### config.mk
export PLATFORM = asap7
export DESIGN_NAME = bcd_scan_display_flat
export DESIGN_NICKNAME = d
export VERILOG_FILES = /design/src/rtl/bcd_scan_display_if.sv /design/src/rtl/bcd_scan_display.sv /design/src/flat_wrapper.sv
export SDC_FILE = /design/constraint.sdc
export NUM_CORES = 1
export LEC_CHECK = 0
export BUFFER_PORTS_ARGS = -buffer_cell BUFx2_ASAP7_75t_R
export CORE_MARGIN = 1.2
export CORE_UTILIZATION = 40
export CORNER = TC
export DETAILED_ROUTE_END_ITERATION = 10
export HOLD_SLACK_MARGIN = 6.0
export PLACE_DENSITY = 0.59
export SLEW_MARGIN = 20
export SYNTH_ARGS = -nofsm -noshare
export SYNTH_HDL_FRONTEND = slang
export SYNTH_SLANG_ARGS = --single-unit
### constraint.sdc
# times in ps, capacitances in fF
create_clock -name clk -period 418 [get_ports clk]
set_input_delay 83.6 -clock clk [delete_from_list [all_inputs] [get_ports clk]]
set_output_delay 83.6 -clock clk [all_outputs]
set_load 10 [all_outputs]
### src/rtl/bcd_scan_display_if.sv
`default_nettype none
// ============================================================================
// Module      : bcd_scan_display_if
// Description : Bundle between a BCD number source and the 4-digit scanned
//               7-segment driver. The master side supplies the load strobe
//               and digits; the slave side (the driver) returns segment and
//               anode drive plus the end-of-frame pulse.
// Revision    : 1.0 - initial release
// ============================================================================
interface bcd_scan_display_if;
    logic       ld;
    logic [3:0] n1;
    logic [3:0] n2;
    logic [3:0] n3;
    logic [3:0] n4;
    logic [6:0] seg;
    logic [3:0] an;
    logic       frame_done;

    modport master (
        output ld, n1, n2, n3, n4,
        input  seg, an, frame_done
    );

    modport slave (
        input  ld, n1, n2, n3, n4,
        output seg, an, frame_done
    );
endinterface
`default_nettype wire

### src/rtl/bcd_scan_display.sv
`default_nettype none
// ============================================================================
// Module      : bcd_scan_display
// Description : Latches a four-digit BCD word on a load strobe and scans it
//               onto a common-anode 7-segment display (active-low segments
//               {g,f,e,d,c,b,a}, active-low anodes). Each digit is driven for
//               SCAN_DIV cycles; frame_done pulses when slot 0 comes round
//               again after a complete four-slot scan.
//               Optional macro LEADING_ZERO_BLANK_EN blanks zero digits above
//               the most significant nonzero digit (slot 0 never blanked).
// Revision    : 1.0 - initial release
// ============================================================================
module bcd_scan_display #(
    parameter int unsigned SCAN_DIV = 1000
) (
    input  wire logic            clk,
    input  wire logic            enb,
    bcd_scan_display_if.slave    bus
);

    // Last prescaler value of a slot; prescaler is 16 bits wide.
    localparam logic [15:0] c_DIV_LAST = 16'(SCAN_DIV - 1);

    typedef enum logic [0:0] {
        IDLE = 1'b0,
        SHOW = 1'b1
    } state_t;

    state_t      state_q, state_d;
    logic [3:0]  dig_q [4];
    logic [3:0]  dig_d [4];
    logic [1:0]  slot_q, slot_d;
    logic [15:0] presc_q, presc_d;
    logic [6:0]  seg_q, seg_d;
    logic [3:0]  an_q, an_d;
    logic        frame_done_q, frame_done_d;
    logic [3:0]  blank_mask;

    // Active-low gfedcba pattern; non-BCD codes show a dash (g only).
    function automatic logic [6:0] seg_enc(input logic [3:0] v);
        logic [6:0] s;
        case (v)
            4'd0:    s = 7'b1000000;
            4'd1:    s = 7'b1111001;
            4'd2:    s = 7'b0100100;
            4'd3:    s = 7'b0110000;
            4'd4:    s = 7'b0011001;
            4'd5:    s = 7'b0010010;
            4'd6:    s = 7'b0000010;
            4'd7:    s = 7'b1111000;
            4'd8:    s = 7'b0000000;
            4'd9:    s = 7'b0010000;
            default: s = 7'b0111111;
        endcase
        return s;
    endfunction

    // State register, digit latches, scan counters and registered outputs.
    always_ff @(posedge clk or posedge enb) begin
        if (enb) begin
            state_q      <= IDLE;
            for (int i = 0; i < 4; i++) dig_q[i] <= 4'd0;
            slot_q       <= 2'd0;
            presc_q      <= 16'd0;
            seg_q        <= 7'h7F;
            an_q         <= 4'hF;
            frame_done_q <= 1'b0;
        end else begin
            state_q      <= state_d;
            for (int i = 0; i < 4; i++) dig_q[i] <= dig_d[i];
            slot_q       <= slot_d;
            presc_q      <= presc_d;
            seg_q        <= seg_d;
            an_q         <= an_d;
            frame_done_q <= frame_done_d;
        end
    end

    // Next state: load takes priority over a prescaler wrap; outputs are
    // decoded from the next slot/digits so they change with the slot itself.
    always_comb begin
        state_d      = state_q;
        slot_d       = slot_q;
        presc_d      = presc_q;
        for (int i = 0; i < 4; i++) dig_d[i] = dig_q[i];
        frame_done_d = 1'b0;
        seg_d        = 7'h7F;
        an_d         = 4'hF;
        blank_mask   = 4'b0000;

        if (bus.ld) begin
            dig_d[0] = bus.n1;
            dig_d[1] = bus.n2;
            dig_d[2] = bus.n3;
            dig_d[3] = bus.n4;
            slot_d   = 2'd0;
            presc_d  = 16'd0;
            state_d  = SHOW;
        end else if (state_q == SHOW) begin
            if (presc_q == c_DIV_LAST) begin
                presc_d      = 16'd0;
                slot_d       = slot_q + 2'd1;
                frame_done_d = (slot_q == 2'd3);
            end else begin
                presc_d = presc_q + 16'd1;
            end
        end

`ifdef LEADING_ZERO_BLANK_EN
        // A slot is blanked when it and every higher digit are zero.
        blank_mask[3] = (dig_d[3] == 4'd0);
        blank_mask[2] = blank_mask[3] && (dig_d[2] == 4'd0);
        blank_mask[1] = blank_mask[2] && (dig_d[1] == 4'd0);
        blank_mask[0] = 1'b0;
`else
        blank_mask = 4'b0000;
`endif

        if ((state_d == SHOW) && !blank_mask[slot_d]) begin
            an_d  = ~(4'b0001 << slot_d);
            seg_d = seg_enc(dig_d[slot_d]);
        end
    end

    assign bus.seg        = seg_q;
    assign bus.an         = an_q;
    assign bus.frame_done = frame_done_q;

endmodule
`default_nettype wire

### src/flat_wrapper.sv
// flat-port wrapper written by rule: the top's interface ports become plain ports
module bcd_scan_display_flat 
#(
    parameter int unsigned SCAN_DIV = 1000
)
  (clk, enb, bus_ld, bus_n1, bus_n2, bus_n3, bus_n4, bus_seg, bus_an, bus_frame_done);
  bcd_scan_display_if bus_i ();
  input  wire logic clk;
  input  wire logic enb;
  input wire logic [$bits(bus_i.ld)-1:0] bus_ld;
  input wire logic [$bits(bus_i.n1)-1:0] bus_n1;
  input wire logic [$bits(bus_i.n2)-1:0] bus_n2;
  input wire logic [$bits(bus_i.n3)-1:0] bus_n3;
  input wire logic [$bits(bus_i.n4)-1:0] bus_n4;
  output wire logic [$bits(bus_i.seg)-1:0] bus_seg;
  output wire logic [$bits(bus_i.an)-1:0] bus_an;
  output wire logic [$bits(bus_i.frame_done)-1:0] bus_frame_done;
  assign bus_i.ld = bus_ld;
  assign bus_i.n1 = bus_n1;
  assign bus_i.n2 = bus_n2;
  assign bus_i.n3 = bus_n3;
  assign bus_i.n4 = bus_n4;
  assign bus_seg = bus_i.seg;
  assign bus_an = bus_i.an;
  assign bus_frame_done = bus_i.frame_done;
  bcd_scan_display #(.SCAN_DIV(SCAN_DIV)) u_core (.clk(clk), .enb(enb), .bus(bus_i));
endmodule
### asap7_excerpts/config.mk
# Excerpt of asap7/config.mk
# A value set with ?= is a default, which the design's own settings replace.
export DONT_USE_CELLS          = *x1p*_ASAP7* *xp*_ASAP7*
export DONT_USE_CELLS          += SDF* ICG*
export MIN_ROUTING_LAYER       ?= M2
export MIN_CLK_ROUTING_LAYER   ?= M4
export MAX_ROUTING_LAYER       ?= M7
### asap7_excerpts/tech.lef
# Excerpt of asap7/lef/asap7_tech_1x_201209.lef
LAYER M2
  TYPE ROUTING ;
  DIRECTION HORIZONTAL ;
  WIDTH 0.018 ;
  PITCH 0.045 0.036 ;
END M2
LAYER M3
  TYPE ROUTING ;
  DIRECTION VERTICAL ;
  PITCH 0.036 ;
  WIDTH 0.018 ;
END M3
LAYER M4
  TYPE ROUTING ;
  DIRECTION HORIZONTAL ;
  PITCH 0.048 ;
  WIDTH 0.024 ;
END M4
LAYER M5
  TYPE ROUTING ;
  DIRECTION VERTICAL ;
  PITCH 0.048 ;
  WIDTH 0.024 ;
END M5
LAYER M6
  TYPE ROUTING ;
  DIRECTION HORIZONTAL ;
  PITCH 0.064 ;
  WIDTH 0.032 ;
END M6
LAYER M7
  TYPE ROUTING ;
  DIRECTION VERTICAL ;
  PITCH 0.064 ;
  WIDTH 0.032 ;
  TYPE ROUTING ;
  DIRECTION VERTICAL ;
END M7
# Excerpt of asap7/lef/asap7sc7p5t_28_R_1x_220121a.lef
SITE asap7sc7p5t
  CLASS CORE ;
  SIZE 0.054 BY 0.270 ;
END asap7sc7p5t
### asap7_excerpts/setRC.tcl
# Excerpt of asap7/setRC.tcl
# Resistance in kohm and capacitance in fF, per um of wire. Final timing uses extracted values instead.
set_layer_rc -layer M2 -resistance 4.62311E-02 -capacitance 1.84542E-01
set_layer_rc -layer M3 -resistance 3.63251E-02 -capacitance 1.53955E-01
set_layer_rc -layer M4 -resistance 2.03083E-02 -capacitance 1.89434E-01
set_layer_rc -layer M5 -resistance 1.93005E-02 -capacitance 1.71593E-01
set_layer_rc -layer M6 -resistance 1.18619E-02 -capacitance 1.76146E-01
set_layer_rc -layer M7 -resistance 1.25311E-02 -capacitance 1.47030E-01
set_wire_rc -signal -resistance 3.23151E-02 -capacitance 1.73323E-01
set_wire_rc -clock -resistance 5.13971E-02 -capacitance 1.44549E-01
### asap7_excerpts/cells.lib
/* An excerpt, not the whole library; the values are those that the flow read. It holds, for a
   selection of cell families, the type with the most instances after synthesis of the first run.
   Some cells of the worst setup path after layout of the first run are included. Delay tables are
   given for some arcs of that path, cut to the rows and columns near its slews and loads. Of an
   arc's conditions, only those that set its delay on the path are kept. The other tables are
   samples, cut to their first index points. All files have the units and conditions of the first.
   Everything else is left out. */
/* asap7/lib/NLDM/asap7sc7p5t_AO_RVT_TT_nldm_211120.lib.gz */
library (asap7sc7p5t_AO_RVT_TT_nldm_211120) {
  delay_model : table_lookup;
  capacitive_load_unit (1,ff);
  leakage_power_unit : "1pW";
  time_unit : "1ps";
  voltage_unit : "1V";
  nom_temperature : 25;
  nom_voltage : 0.7;
  operating_conditions (PVT_0P7V_25C) {
    process : 1;
    temperature : 25;
    voltage : 0.7;
  }
  lu_table_template (delay_template_7x7_x1) {
    variable_1 : input_net_transition;
    variable_2 : total_output_net_capacitance;
  }
  power_lut_template (power_template_7x7_x1) {
    variable_1 : input_transition_time;
    variable_2 : total_output_net_capacitance;
  }
  cell (AO21x1_ASAP7_75t_R) {
    area : 0.08748;
    leakage_power () {
      value : 121.333;
    }
    pin (Y) {
      direction : output;
      function : "(A1 * A2) + (B)";
      timing () {
        related_pin : "B";
        timing_sense : positive_unate;
        timing_type : combinational;
        when : "(!A1 * A2)";
        cell_fall (delay_template_7x7_x1) {
          index_1 ("20, 40, 80");
          index_2 ("0.72, 1.44");
          values ( \
            "24.6174, 27.6486", \
            "28.9417, 32.0751", \
            "35.149, 38.4277" \
          );
        }
      }
      internal_power () {
        related_pin : "B";
        when : "(!A1 * !A2)";
        rise_power (power_template_7x7_x1) {
          index_1 ("5, 10, 20");
          index_2 ("0.72, 1.44, 2.88");
          values ( \
            "0.101072, 0.105126, 0.108445", \
            "0.096912, 0.100737, 0.104178", \
            "0.092836, 0.0960597, 0.100402" \
          );
        }
      }
    }
    pin (A1) {
      direction : input;
      capacitance : 0.556025;
    }
    pin (A2) {
      direction : input;
      capacitance : 0.57002;
    }
    pin (B) {
      direction : input;
      capacitance : 0.570737;
    }
  }
}
/* asap7/lib/NLDM/asap7sc7p5t_INVBUF_RVT_TT_nldm_220122.lib.gz */
library (asap7sc7p5t_INVBUF_RVT_TT_nldm_211120) {
  cell (INVx1_ASAP7_75t_R) {
    area : 0.04374;
    leakage_power () {
      value : 51.1588;
    }
    pin (Y) {
      direction : output;
      function : "!A";
    }
    pin (A) {
      direction : input;
      capacitance : 0.619928;
    }
  }
}
/* asap7/lib/NLDM/asap7sc7p5t_OA_RVT_TT_nldm_211120.lib.gz */
library (asap7sc7p5t_OA_RVT_TT_nldm_211120) {
  lu_table_template (delay_template_7x7_x1) {
    variable_1 : input_net_transition;
    variable_2 : total_output_net_capacitance;
  }
  cell (OAI22x1_ASAP7_75t_R) {
    area : 0.1458;
    pin (Y) {
      direction : output;
      function : "(!A1 * !A2) + (!B1 * !B2)";
      timing () {
        related_pin : "B2";
        timing_sense : negative_unate;
        timing_type : combinational;
        when : "(A1 * A2 * !B1)";
        cell_rise (delay_template_7x7_x1) {
          index_1 ("10, 20, 40");
          index_2 ("2.88, 5.76");
          values ( \
            "22.1972, 33.4078", \
            "25.4412, 36.6555", \
            "32.175, 43.4451" \
          );
        }
      }
    }
    pin (A1) {
      direction : input;
      capacitance : 1.07027;
    }
    pin (A2) {
      direction : input;
      capacitance : 1.2082;
    }
    pin (B1) {
      direction : input;
      capacitance : 0.978748;
    }
    pin (B2) {
      direction : input;
      capacitance : 1.12179;
    }
  }
}
/* asap7/lib/NLDM/asap7sc7p5t_SEQ_RVT_TT_nldm_220123.lib */
library (asap7sc7p5t_SEQ_RVT_TT_nldm_220123) {
  lu_table_template (delay_template_7x7) {
    variable_1 : input_net_transition;
    variable_2 : total_output_net_capacitance;
  }
  power_lut_template (passive_power_template_7x1) {
    variable_1 : input_transition_time;
  }
  cell (DFFASRHQNx1_ASAP7_75t_R) {
    area : 0.37908;
    leakage_power () {
      value : 288.555;
    }
    pin (QN) {
      direction : output;
      function : "IQN";
      timing () {
        related_pin : "CLK";
        timing_sense : non_unate;
        timing_type : rising_edge;
        cell_fall (delay_template_7x7) {
          index_1 ("20, 40, 80, 160");
          index_2 ("2.88, 5.76");
          values ( \
            "72.3062, 85.7377", \
            "77.9739, 91.4094", \
            "86.1947, 99.6339", \
            "97.4044, 110.844" \
          );
        }
      }
    }
    pin (CLK) {
      direction : input;
      capacitance : 0.462899;
      internal_power () {
        when : "(!D * !RESETN * !SETN * !QN)";
        rise_power (passive_power_template_7x1) {
          index_1 ("5, 10");
          values ( \
            "0.267014, 0.264108" \
          );
        }
      }
    }
    pin (D) {
      direction : input;
      capacitance : 0.561679;
    }
    pin (RESETN) {
      direction : input;
      capacitance : 0.73979;
    }
    pin (SETN) {
      direction : input;
      capacitance : 1.07945;
    }
    ff (IQN,IQNN) {
      clear : "!SETN";
      clocked_on : "CLK";
      next_state : "!D";
      preset : "!RESETN";
    }
  }
}
/* asap7/lib/NLDM/asap7sc7p5t_SIMPLE_RVT_TT_nldm_211120.lib.gz */
library (asap7sc7p5t_SIMPLE_RVT_TT_nldm_211120) {
  lu_table_template (delay_template_7x7_x1) {
    variable_1 : input_net_transition;
    variable_2 : total_output_net_capacitance;
  }
  cell (OR4x1_ASAP7_75t_R) {
    area : 0.10206;
    pin (Y) {
      direction : output;
      function : "(A) + (B) + (C) + (D)";
      timing () {
        related_pin : "D";
        timing_sense : positive_unate;
        timing_type : combinational;
        cell_fall (delay_template_7x7_x1) {
          index_1 ("10, 20, 40, 80");
          index_2 ("0.72, 1.44");
          values ( \
            "37.6846, 41.7428", \
            "39.549, 43.6281", \
            "42.9612, 47.0284", \
            "47.8582, 52.0525" \
          );
        }
      }
    }
    pin (A) {
      direction : input;
      capacitance : 0.596175;
    }
    pin (B) {
      direction : input;
      capacitance : 0.551855;
    }
    pin (C) {
      direction : input;
      capacitance : 0.547777;
    }
    pin (D) {
      direction : input;
      capacitance : 0.567232;
    }
  }
  cell (OR5x1_ASAP7_75t_R) {
    area : 0.11664;
    pin (Y) {
      direction : output;
      function : "(A) + (B) + (C) + (D) + (E)";
      timing () {
        related_pin : "E";
        timing_sense : positive_unate;
        timing_type : combinational;
        cell_fall (delay_template_7x7_x1) {
          index_1 ("10, 20");
          index_2 ("1.44, 2.88");
          values ( \
            "51.051, 58.3369", \
            "52.9409, 60.2208" \
          );
        }
      }
    }
    pin (A) {
      direction : input;
      capacitance : 0.516661;
    }
    pin (B) {
      direction : input;
      capacitance : 0.469667;
    }
    pin (C) {
      direction : input;
      capacitance : 0.468006;
    }
    pin (D) {
      direction : input;
      capacitance : 0.468636;
    }
    pin (E) {
      direction : input;
      capacitance : 0.505944;
    }
  }
}
## Use of the excerpt's cells after synthesis of the first run

Instances and area:

| cell type | count | area (um^2) |
|---|---|---|
| DFFASRHQNx1 | 47 | 17.817 |
| INVx1 | 28 | 1.225 |
| AO21x1 | 26 | 2.274 |
| OR4x1 | 5 | 0.510 |
| OR5x1 | 3 | 0.350 |
| OAI22x1 | 2 | 0.292 |
| types not in the excerpt (27) | 131 | 13.341 |
| all cells | 242 | 35.808 |

## Cell delays on the worst setup path of the routed design of the first run

Loads are pin plus wire capacitance. Wire resistance can move a delay away from a plain table lookup.

- Kind: register to register
- Clock arrival at the launching flip-flop: 54.8 ps

Arcs:

| cell type | pins | edge in and out | input wire delay (ps) | slew at the input (ps) | load capacitance (fF) | arc delay (ps) |
|---|---|---|---|---|---|---|
| DFFASRHQNx1 | CLK->QN | rise->fall | 0.0 | 40.8 | 2.94 | 78.3 |
| OR4x1 | D->Y | fall->fall | 0.5 | 39.1 | 0.60 | 42.1 |
| OR5x1 | E->Y | fall->fall | 0.0 | 13.1 | 1.86 | 53.7 |
| OA31x2 | A1->Y | fall->fall | 0.2 | 25.2 | 0.64 | 26.5 |
| OR3x2 | B->Y | fall->fall | 0.0 | 10.8 | 8.45 | 50.8 |
| AO21x1 | B->Y | fall->fall | 1.5 | 40.9 | 1.13 | 30.8 |
| OAI22x1 | B2->Y | fall->rise | 0.0 | 13.1 | 4.27 | 28.4 |
| OR2x2 | B->Y | rise->rise | 0.5 | 48.7 | 1.24 | 29.7 |
| AO21x1 | A2->Y | rise->rise | 0.1 | 11.2 | 2.70 | 27.1 |
| OR2x2 | A->Y | rise->rise | 0.2 | 28.5 | 0.62 | 24.5 |

- Arrival: 449.9 ps
- Data required time: 460.9 ps
- Setup slack: 11.0 ps

==> run_results.csv, run 1 <==
group,metric,value,unit
routing,vias_per_cell,5.78,
routing,wl_m2,268,microns
job,max-cap-violations,0,
timing,fin_tns_setup,0,ps
placed_design,port_buffers,30,
power_and_ir_drop,ir_drop,1750,uV
clocking,cts-root-buf,"BUFx2",
clocking,cts.sinks,47,
placed_design,post-place-cells,395,
yosys,netlist_top_cells_area,"DFFASRHQNx1, AO21x1, NAND2x1",
timing,holdWs,36.6,ps
routing,drtPass1Iterations,4,
floorplan,die_height,11.9,microns
worst_hold_path,hold-path-cell-count,2,
placed_design,gp_congestion,0.513,
global_routing,grt_max_degree,29,
worst_hold_path,min_from,"bus_n2[0]",
worst_hold_path,hold_end,"u_core.dig_q[8]$_DFF_PP0_",
worst_setup_path,end_kind,"flip-flop",
timing,relSlewSlack,55.7,%
routing,wl,620,microns
yosys,async_reset_ff_share,100,%
timing,fmax,2.46,GHz
yosys,yosysTopAreaCell,"DFFASRHQNx1",
worst_setup_path,r2r-end,"u_core.bus.seg[4]$_DFF_PP1_",
clocking,cts_resized,0,
timing,period_needed,407,ps
clocking,clk_latency,57,ps
timing,finalHoldViolCount,0,
worst_setup_path,arrival,450,ps
global_routing,grt_pass1_vias,2241,
timing,setup_viol,0,
routing,drt_iter0_drc,70,
clocking,postCtsSetupBuffers,0,
worst_setup_path,rrSetupSlack,11,ps
yosys,synth-seq-cells,47,
global_routing,grt-ovfl-total,0,
cells_and_area,antenna_cells,0,
cells_and_area,area_delta_synth_final,21.9,%
clocking,cts_tree,"built",
worst_setup_path,r2r_start,"u_core.presc_q[8]$_DFFE_PP0P_",
yosys,synth.top_cell.area_share,49.8,%
cells_and_area,nNetsFinal,353,
cells_and_area,fin_cells,403,
global_routing,grt_pass1_wl,1060,microns
timing,skew,6.98,ps
yosys,synth.yosys.seq_area_share,49.8,%
worst_hold_path,hold_class,"in -> reg",
floorplan,die_w,11.9,microns
floorplan,initial_core_util,41.5,%
yosys,syn_area,35.8,sq um
floorplan,die_area,141,sq um
routing,m4_length,47,microns
clocking,cts_buffer_depth,2,
routing,wl_per_cell,1.54,microns
worst_setup_path,worst-setup-path-type,"reg -> reg",
yosys,yosysWarnings,1,
worst_setup_path,path_max_fanout,8,
clocking,path_clk_slew,45,ps
timing,period_share,97.4,%
status,status,"finished, final reports clean",
timing,rsz0062_at_grt,"false",
routing,wl_m3,286,microns
global_routing,gr-usage-all-layers,5.76,%
power_and_ir_drop,cellPowerDensity,5400,nW/um^2
routing,ant_nets,0,
floorplan,num_rows,34,
yosys,yosysMostFrequentCell,"DFFASRHQNx1",
yosys,synth_cell_types,33,
placed_design,dpl.hpwl,479,microns
yosys,ys.flop_type,"DFFASRHQNx1",
clocking,h-tree-depth,2,
routing,vias,2331,
yosys,synth.avg_cell_area,0.148,sq um
cells_and_area,fin_area,43.7,sq um
yosys,syn_inst,242,
floorplan,ios,31,
floorplan,core-area,86.3,sq um
timing,worst_pin_slew,142,ps
worst_setup_path,start_kind,"flip-flop",
clocking,cts_made_buffers,5,
worst_setup_path,critPathRequiredTime,461,ps
worst_setup_path,reg2reg_depth,9,
power_and_ir_drop,power,0.000236,W
yosys,synth_commonest_cells,"DFFASRHQNx1, INVx1, AO21x1",
cells_and_area,drive_gt1_share,31.9,%
placed_design,dpl-instance-area,42.8,sq um
power_and_ir_drop,leakage,31.5,nW
routing,route.detailed.drc,0,
timing,maxSlewViolCount,0,
clocking,cts_hold_buffers,0,
## metal layers
metal | GRT usage, % | up-vias | share of wire [%]
M7 | 0 | - | 0
M6 | 0 | 0 | 0
M5 | 1.73 | 0 | 2.7
M4 | 1.91 | 14 | 7.6
M3 | 10.6 | 87 | 46
M2 | 14.1 | 1289 | 43
M1 | - | 941 | -
## stage by stage
step,util (%),setup slack (ps)
2_1_floorplan,-,12.1
3_3_place_gp,49.6,8.31
3_5_place_dp,49.6,7.03
4_1_cts,50.6,0.0978
5_1_grt,50.6,0.168
6_report,50.6,11.0
## layout make-up
cell class	instances	area, sq um
Clock buffer	7	0.744
Clock inverter	1	0.0729
Fill cell	491	42.6
Inverter	30	1.44
Multi-Input combinational cell	153	15.5
Sequential cell	47	17.8
Tap cell	68	1.98
Tie cell	47	2.06
Timing Repair Buffer	50	4.05
## layout by cell type (no fill, tap or decap), drive strengths merged, types with 9 or more instances in the layout
cell	n
AND2	14
AND3	9
AO21	27
BUF	57
DFFASRHQN	47
INV	31
NAND2	16
NOR2	16
OR3	15
TIEHI	47
## critical path, cell delays in order, from the launching register on
cell	delay, ps
DFFASRHQNx1	78
OR4x1	42
OR5x1	54
OA31x2	26
OR3x2	51
AO21x1	31
OAI22x1	28
OR2x2	30
AO21x1	27
OR2x2	24
## worst max-delay path by stage
stage,startpoint,slack [ps],cells after the start,endpoint
final,u_core.presc_q[8]$_DFFE_PP0P_,11,9,u_core.bus.seg[4]$_DFF_PP1_
after global routing,u_core.presc_q[8]$_DFFE_PP0P_,0.2,9,u_core.bus.seg[4]$_DFF_PP1_
after CTS,u_core.presc_q[8]$_DFFE_PP0P_,0.1,9,u_core.bus.seg[6]$_DFF_PP1_
after detailed placement,u_core.presc_q[10]$_DFFE_PP0P_,7,10,u_core.bus.seg[4]$_DFF_PP1_
after global placement,u_core.presc_q[8]$_DFFE_PP0P_,8,9,u_core.bus.seg[6]$_DFF_PP1_
after floorplan,u_core.presc_q[8]$_DFFE_PP0P_,12,10,u_core.bus.seg[4]$_DFF_PP1_
## flip-flops by register name (all words and copies together) (netlist names)
register               flops
u_core.dig_q              16
u_core.presc_q            16
u_core.bus.seg             7
u_core.bus.an              4
u_core.slot_q              2
u_core.bus.frame_done      1
u_core.state_q             1
## where the power goes
part           switching [W]  internal [W]   total, W
combinational      0.0000342     0.0000212  0.0000554
clock              0.0000435     0.0000313  0.0000748
sequential        0.00000385      0.000102   0.000105
## cell families (layout without fill, tap and decap cells)
| kind of cell | count (synthesis) | in the layout | synth area share (%) |
|---|---|---|---|
| other | 1 | 47 | 0.122 |
| AND/OR/NAND/NOR | 94 | 94 | 24.5 |
| buffers and inverters | 41 | 88 | 6.96 |
| flip-flops | 47 | 47 | 49.8 |
| XOR/XNOR | 8 | 8 | 3.58 |
| AO/OA/AOI/OAI | 51 | 51 | 15.1 |
Note: power is estimated with default switching activity, not from simulation.
==> run 2: changes to the inputs <==
--- a/config.mk
+++ b/config.mk
@@ -5,13 +5,13 @@
 export SDC_FILE = /design/constraint.sdc
 export NUM_CORES = 1
 export LEC_CHECK = 0
-export BUFFER_PORTS_ARGS = -buffer_cell BUFx2_ASAP7_75t_R
 export CORE_MARGIN = 1.2
-export CORE_UTILIZATION = 40
+export CORE_UTILIZATION = 47
 export CORNER = TC
 export DETAILED_ROUTE_END_ITERATION = 10
+export DONT_BUFFER_PORTS = 1
 export HOLD_SLACK_MARGIN = 6.0
-export PLACE_DENSITY = 0.59
+export PLACE_DENSITY = 0.64
 export SLEW_MARGIN = 20
 export SYNTH_ARGS = -nofsm -noshare
 export SYNTH_HDL_FRONTEND = slang
==> run 2 against run 1 <==
Flip-flop and latch count unchanged. Non-clock buffer count down 31. Largest power group unchanged. Critical path depth up 1. Clock power up 13%. Final cell count down 9.2%. Core utilization up 6.4 points. Total power up 0.25%. Largest cell class unchanged. Wire length down 5.2%. Register-to-register slack better by 3 ps. Cell area down 5.5%.
==> run_results.csv, run 2 (same netlist as run 1, synthesis figures left out) <==
group,metric,value,unit
placed_design,gp_congestion,0.529,
floorplan,num_rows,31,
worst_setup_path,arrival,445,ps
timing,rsz0062_at_grt,"false",
routing,wl_per_cell,1.61,microns
clocking,h-tree-depth,2,
placed_design,place_ws,6.51,ps
worst_setup_path,max_stage_delay,78,ps
floorplan,initial_core_util,49.5,%
worst_setup_path,slowest_stage,"DFFASRHQNx1",
clocking,cts.sinks,47,
worst_setup_path,critical_path.top_delay_family,"simple AND/OR/NAND/NOR gates",
cells_and_area,antenna_cells,0,
timing,fmax,2.48,GHz
placed_design,port_buffers,0,
worst_setup_path,start_kind,"flip-flop",
cells_and_area,final_cell_mix,"DFFASRHQNx1, TIEHIx1, INVx1",
cells_and_area,nFillCells,396,
timing,fin_tns_setup,0,ps
global_routing,grt-ovfl-total,0,
power_and_ir_drop,ir_drop,1630,uV
timing,period_share,96.6,%
clocking,cts_made_buffers,5,
routing,vias,2257,
worst_setup_path,worst-setup-path-type,"reg -> reg",
cells_and_area,nNetsFinal,322,
clocking,cts_hold_buffers,0,
clocking,cts-root-buf,"BUFx2",
floorplan,die_w,11.1,microns
floorplan,die_height,11.1,microns
clocking,cts_tree,"built",
routing,vias_per_cell,6.17,
clocking,cts_buffer_depth,2,
timing,period_needed,404,ps
power_and_ir_drop,cellPowerDensity,5720,nW/um^2
cells_and_area,drive_gt1_share,25.3,%
routing,drtPass1Iterations,3,
timing,worst_pin_slew,227,ps
global_routing,grt_pass1_wl,979,microns
worst_setup_path,end_kind,"flip-flop",
clocking,path_clk_slew,45,ps
routing,drt_iter0_drc,57,
global_routing,grt_pass1_vias,2126,
timing,maxSlewViolCount,0,
global_routing,grt_max_degree,48,
routing,route.detailed.drc,0,
worst_setup_path,path_max_fanout,8,
worst_setup_path,critical_path_buf_inv_count,1,
floorplan,ios,31,
floorplan,core-area,72.3,sq um
routing,ant_nets,0,
timing,finalHoldViolCount,0,
routing,wl,588,microns
job,max-cap-violations,0,
status,status,"finished, final reports clean",
power_and_ir_drop,leakage,29.3,nW
timing,fin_ws,14.4,ps
cells_and_area,area_delta_synth_final,15.2,%
placed_design,dpl.hpwl,437,microns
floorplan,die_area,124,sq um
clocking,clk_latency,57,ps
timing,setup_viol,0,
timing,skew,6.34,ps
worst_setup_path,critPathRequiredTime,460,ps
worst_hold_path,hold_class,"in -> reg",
worst_setup_path,path_cells,"OR4x1 -> OR5x1 -> OA31x2 -> OR3x2 -> INVx5 -> AO21x1 -> OA22x2 -> AND3x1 -> OA21x2 -> OR3x1",
timing,relSlewSlack,29.0,%
global_routing,gr-usage-all-layers,6.05,%
run 2: cell count changes in the layout (fill, tap and decap cells not counted):
cell    delta
AO21x2     +1
INVx3      -1
BUFx2     -30
BUFx6f     -2
BUFx10     +2
BUFx8      -1
BUFx3      +1
AO21x1     -1
run 2: path summary, 6_finish.rpt:
kind,startpoint,end,slack [ps],cells past startpoint
min,bus_n2[0],u_core.dig_q[8]$_DFF_PP0_,20,1
max reg2reg,u_core.presc_q[8]$_DFFE_PP0P_,u_core.bus.seg[3]$_DFF_PP1_,14,10
max in group asynchronous,enb,u_core.bus.seg[1]$_DFF_PP1_,281,1
max,u_core.presc_q[8]$_DFFE_PP0P_,u_core.bus.seg[3]$_DFF_PP1_,14,10
min reg2reg,u_core.dig_q[5]$_DFF_PP0_,u_core.dig_q[5]$_DFF_PP0_,67,2
min in group asynchronous,enb,u_core.state_q$_DFF_PP0_,53,1
run 2: timing repair:
item	4_1_cts	5_1_grt
cloned	0	0
endpoints found under the setup margin	3	5
resized for setup	1	2
setup buffers	0	2
pin swaps	0	4
run 2: area by class of cell:
type	count	area, sq um	area share [%]
Timing Repair Buffer	19	1.66	4.03
Tie cell	47	2.06	4.98
Tap cell	62	1.81	4.38
Clock buffer	8	0.977	2.37
Inverter	30	1.44	3.50
Multi-Input combinational cell	153	15.5	37.6
Sequential cell	47	17.8	43.2
run 2: layer usage:
metal | GRT usage, % | vias to the layer above | wire length, microns
M1 | - | 879 | -
M2 | 14.3 | 1259 | 252
M3 | 11.0 | 104 | 266
M4 | 2.76 | 15 | 57
M5 | 1.68 | 0 | 12
M6 | 0 | 0 | 0
M7 | 0 | - | 0
run 2: through the flow:
stage | total power (W) | instance area [sq um] | hold WS (ps) | std cells | utilization, %
after floorplan | 0.000154 | 37.8 | 63.3 | 288 | -
after global placement | 0.000155 | 40.1 | 68.9 | 356 | 55.4
after detailed placement | 0.000155 | 40.1 | 69.5 | 356 | 55.4
after CTS | 0.000237 | 41.1 | 19.3 | 364 | 56.8
after global routing | 0.000244 | 41.3 | 15.6 | 366 | 57.1
final | 0.000236 | 41.3 | 19.6 | 366 | 57.1
run 2: where the power goes:
part / total (W) / internal, W / switching [W]
Clock: 0.0000846 / 0.0000422 / 0.0000424
Combinational: 0.0000461 / 0.0000156 / 0.0000304
Sequential: 0.000105 / 0.000102 / 0.00000385
==> run 3: changes to the inputs <==
==> constraint.sdc (replaced) <==
# times in ps, capacitances in fF
create_clock -name clk -period 418 [get_ports clk]
set_input_delay 41.8 -clock clk [delete_from_list [all_inputs] [get_ports clk]]
set_output_delay 41.8 -clock clk [all_outputs]
set_load 10 [all_outputs]
==> run 3 against run 2 <==
Fmax about the same. Hold slack worse by 9.0 ps. Wire length up 3.6%. Global-route usage up 0.26 points. Via count up 6.0%. Total power up 3.3%. Register-to-register slack about the same. Combinational power up 17%. Flip-flop and latch count unchanged. Setup slack better by 0.37 ps. Largest power group unchanged.
==> run_results.csv, run 3 (same netlist as run 1, synthesis figures left out) <==
group,metric,value,unit
routing,wl_m3,281,microns
routing,wl_m2,259,microns
clocking,cts_made_buffers,5,
global_routing,grt_max_degree,48,
global_routing,grt_pass1_vias,2272,
worst_setup_path,r2r_start,"u_core.presc_q[8]$_DFFE_PP0P_",
worst_setup_path,critical_path.top_delay_family,"simple AND/OR/NAND/NOR gates",
routing,vias,2393,
clocking,cts_tree,"built",
cells_and_area,area_delta_synth_final,21.1,%
clocking,cts_buffer_depth,2,
timing,rsz0062_at_grt,"false",
worst_setup_path,end_kind,"flip-flop",
routing,m4_length,54,microns
worst_hold_path,hold_class,"in -> async",
placed_design,dpl.hpwl,437,microns
timing,finalHoldViolCount,0,
routing,drt_iter0_drc,52,
floorplan,initial_core_util,49.5,%
global_routing,gr-usage-all-layers,6.31,%
placed_design,gp_congestion,0.529,
floorplan,num_rows,31,
placed_design,port_buffers,0,
worst_setup_path,slowest_stage,"DFFASRHQNx1",
worst_setup_path,r2r-end,"u_core.bus.seg[3]$_DFF_PP1_",
worst_setup_path,critPathRequiredTime,459,ps
cells_and_area,nNetsFinal,351,
clocking,cts-root-buf,"BUFx2",
floorplan,die_area,124,sq um
routing,vias_per_cell,6.06,
timing,worst_pin_slew,228,ps
routing,top_layer,"M5",
power_and_ir_drop,cellPowerDensity,5620,nW/um^2
global_routing,grt-ovfl-total,0,
routing,drtPass1Iterations,2,
power_and_ir_drop,ir_drop,1630,uV
timing,skew,6.74,ps
worst_setup_path,rrSetupSlack,15,ps
worst_setup_path,path_cells,"OR4x1 -> OR5x1 -> OA31x2 -> OR3x2 -> INVx5 -> AO21x1 -> OA22x2 -> AND3x1 -> OA21x2 -> OR3x1",
timing,period_needed,403,ps
power_and_ir_drop,leakage,31.3,nW
power_and_ir_drop,power,0.000244,W
clocking,path_clk_slew,43,ps
floorplan,ios,31,
routing,route.detailed.drc,0,
clocking,h-tree-depth,2,
routing,wl,609,microns
cells_and_area,drive_gt1_share,31.8,%
job,max-cap-violations,0,
timing,setup_viol,0,
timing,fmax,2.48,GHz
cells_and_area,nFillCells,403,
worst_setup_path,worst-setup-path-type,"reg -> reg",
worst_setup_path,arrival,444,ps
floorplan,die_w,11.1,microns
worst_setup_path,path_max_fanout,8,
clocking,cts.sinks,47,
clocking,clk_latency,57,ps
worst_setup_path,reg2reg_depth,10,
timing,relSlewSlack,28.7,%
floorplan,die_height,11.1,microns
status,status,"finished, final reports clean",
global_routing,grt_pass1_wl,1030,microns
routing,wl_per_cell,1.54,microns
timing,fin_tns_setup,0,ps
cells_and_area,antenna_cells,0,
cells_and_area,final_cell_mix,"DFFASRHQNx1, TIEHIx1, BUFx2",
worst_setup_path,start_kind,"flip-flop",
worst_setup_path,critical_path_buf_inv_count,1,
worst_setup_path,max_stage_delay,78,ps
timing,maxSlewViolCount,0,
floorplan,core-area,72.3,sq um
routing,ant_nets,0,
timing,period_share,96.5,%
run 3: cell types whose count changed in the layout (fill, tap and decap cells not counted), sizes merged:
cell  change
BUF      +29
run 3: how the worst max path moves through the flow:
stage / slack [ps] / from / cells past startpoint / end
6_report: 15 / u_core.presc_q[8]$_DFFE_PP0P_ / 10 / u_core.bus.seg[3]$_DFF_PP1_
3_3_place_gp: 14 / u_core.presc_q[8]$_DFFE_PP0P_ / 10 / u_core.bus.seg[3]$_DFF_PP1_
5_1_grt: 1 / u_core.presc_q[8]$_DFFE_PP0P_ / 10 / u_core.bus.seg[3]$_DFF_PP1_
2_1_floorplan: 12 / u_core.presc_q[8]$_DFFE_PP0P_ / 10 / u_core.bus.seg[4]$_DFF_PP1_
4_1_cts: 9 / u_core.presc_q[8]$_DFFE_PP0P_ / 9 / u_core.bus.seg[6]$_DFF_PP1_
3_5_place_dp: 7 / u_core.presc_q[8]$_DFFE_PP0P_ / 9 / u_core.bus.seg[6]$_DFF_PP1_
run 3: per-layer routing:
layer / GRT usage [%] / vias up
M1: - / 937
M2: 15.0 / 1339
M3: 11.7 / 103
M4: 2.47 / 14
M5: 1.82 / 0
M6: 0 / 0
M7: 0 / -
run 3: worst reg2reg max path: stages (launching register included):
cell and delay [ps]:
DFFASRHQNx1 78, OR4x1 41, OR5x1 51, OA31x2 26, OR3x2 52, INVx5 17
AO21x1 23, OA22x2 31, AND3x1 30, OA21x2 23, OR3x1 15
run 3: repair_timing:
action,CTS,global route
hold buffers,29,0
setup buffers,0,2
gates resized for setup,1,2
endpoints found under the hold margin,20,0
pin swaps,0,6
setup endpoints to repair,3,6
run 3: layout make-up:
cell class	instances	area (sq um)	share of cell area [%]
clock buffers	8	0.977	2.25
inverters	30	1.44	3.33
multi-input cells	153	15.5	35.7
flip-flops and latches	47	17.8	41.1
well taps	62	1.81	4.17
tie cells	47	2.06	4.74
repair buffers	48	3.78	8.71
run 3: power breakdown:
| part | total, W | internal [W] | switching, W |
|---|---|---|---|
| clock network | 0.0000844 | 0.0000422 | 0.0000422 |
| registers | 0.000106 | 0.000102 | 0.00000389 |
| logic | 0.0000539 | 0.0000201 | 0.0000339 |
run 3: through the flow:
step	instance area [sq um]	hold slack [ps]	worst slack (ps)	instances	util (%)
floorplan	37.8	48.9	12.1	288	-
global placement	40.1	49.1	13.8	356	55.4
detailed placement	40.1	49.2	6.51	356	55.4
CTS	43.2	10.0	9.00	393	59.7
global route	43.4	6.97	1.13	395	60.0
finish	43.4	10.6	14.7	395	60.0
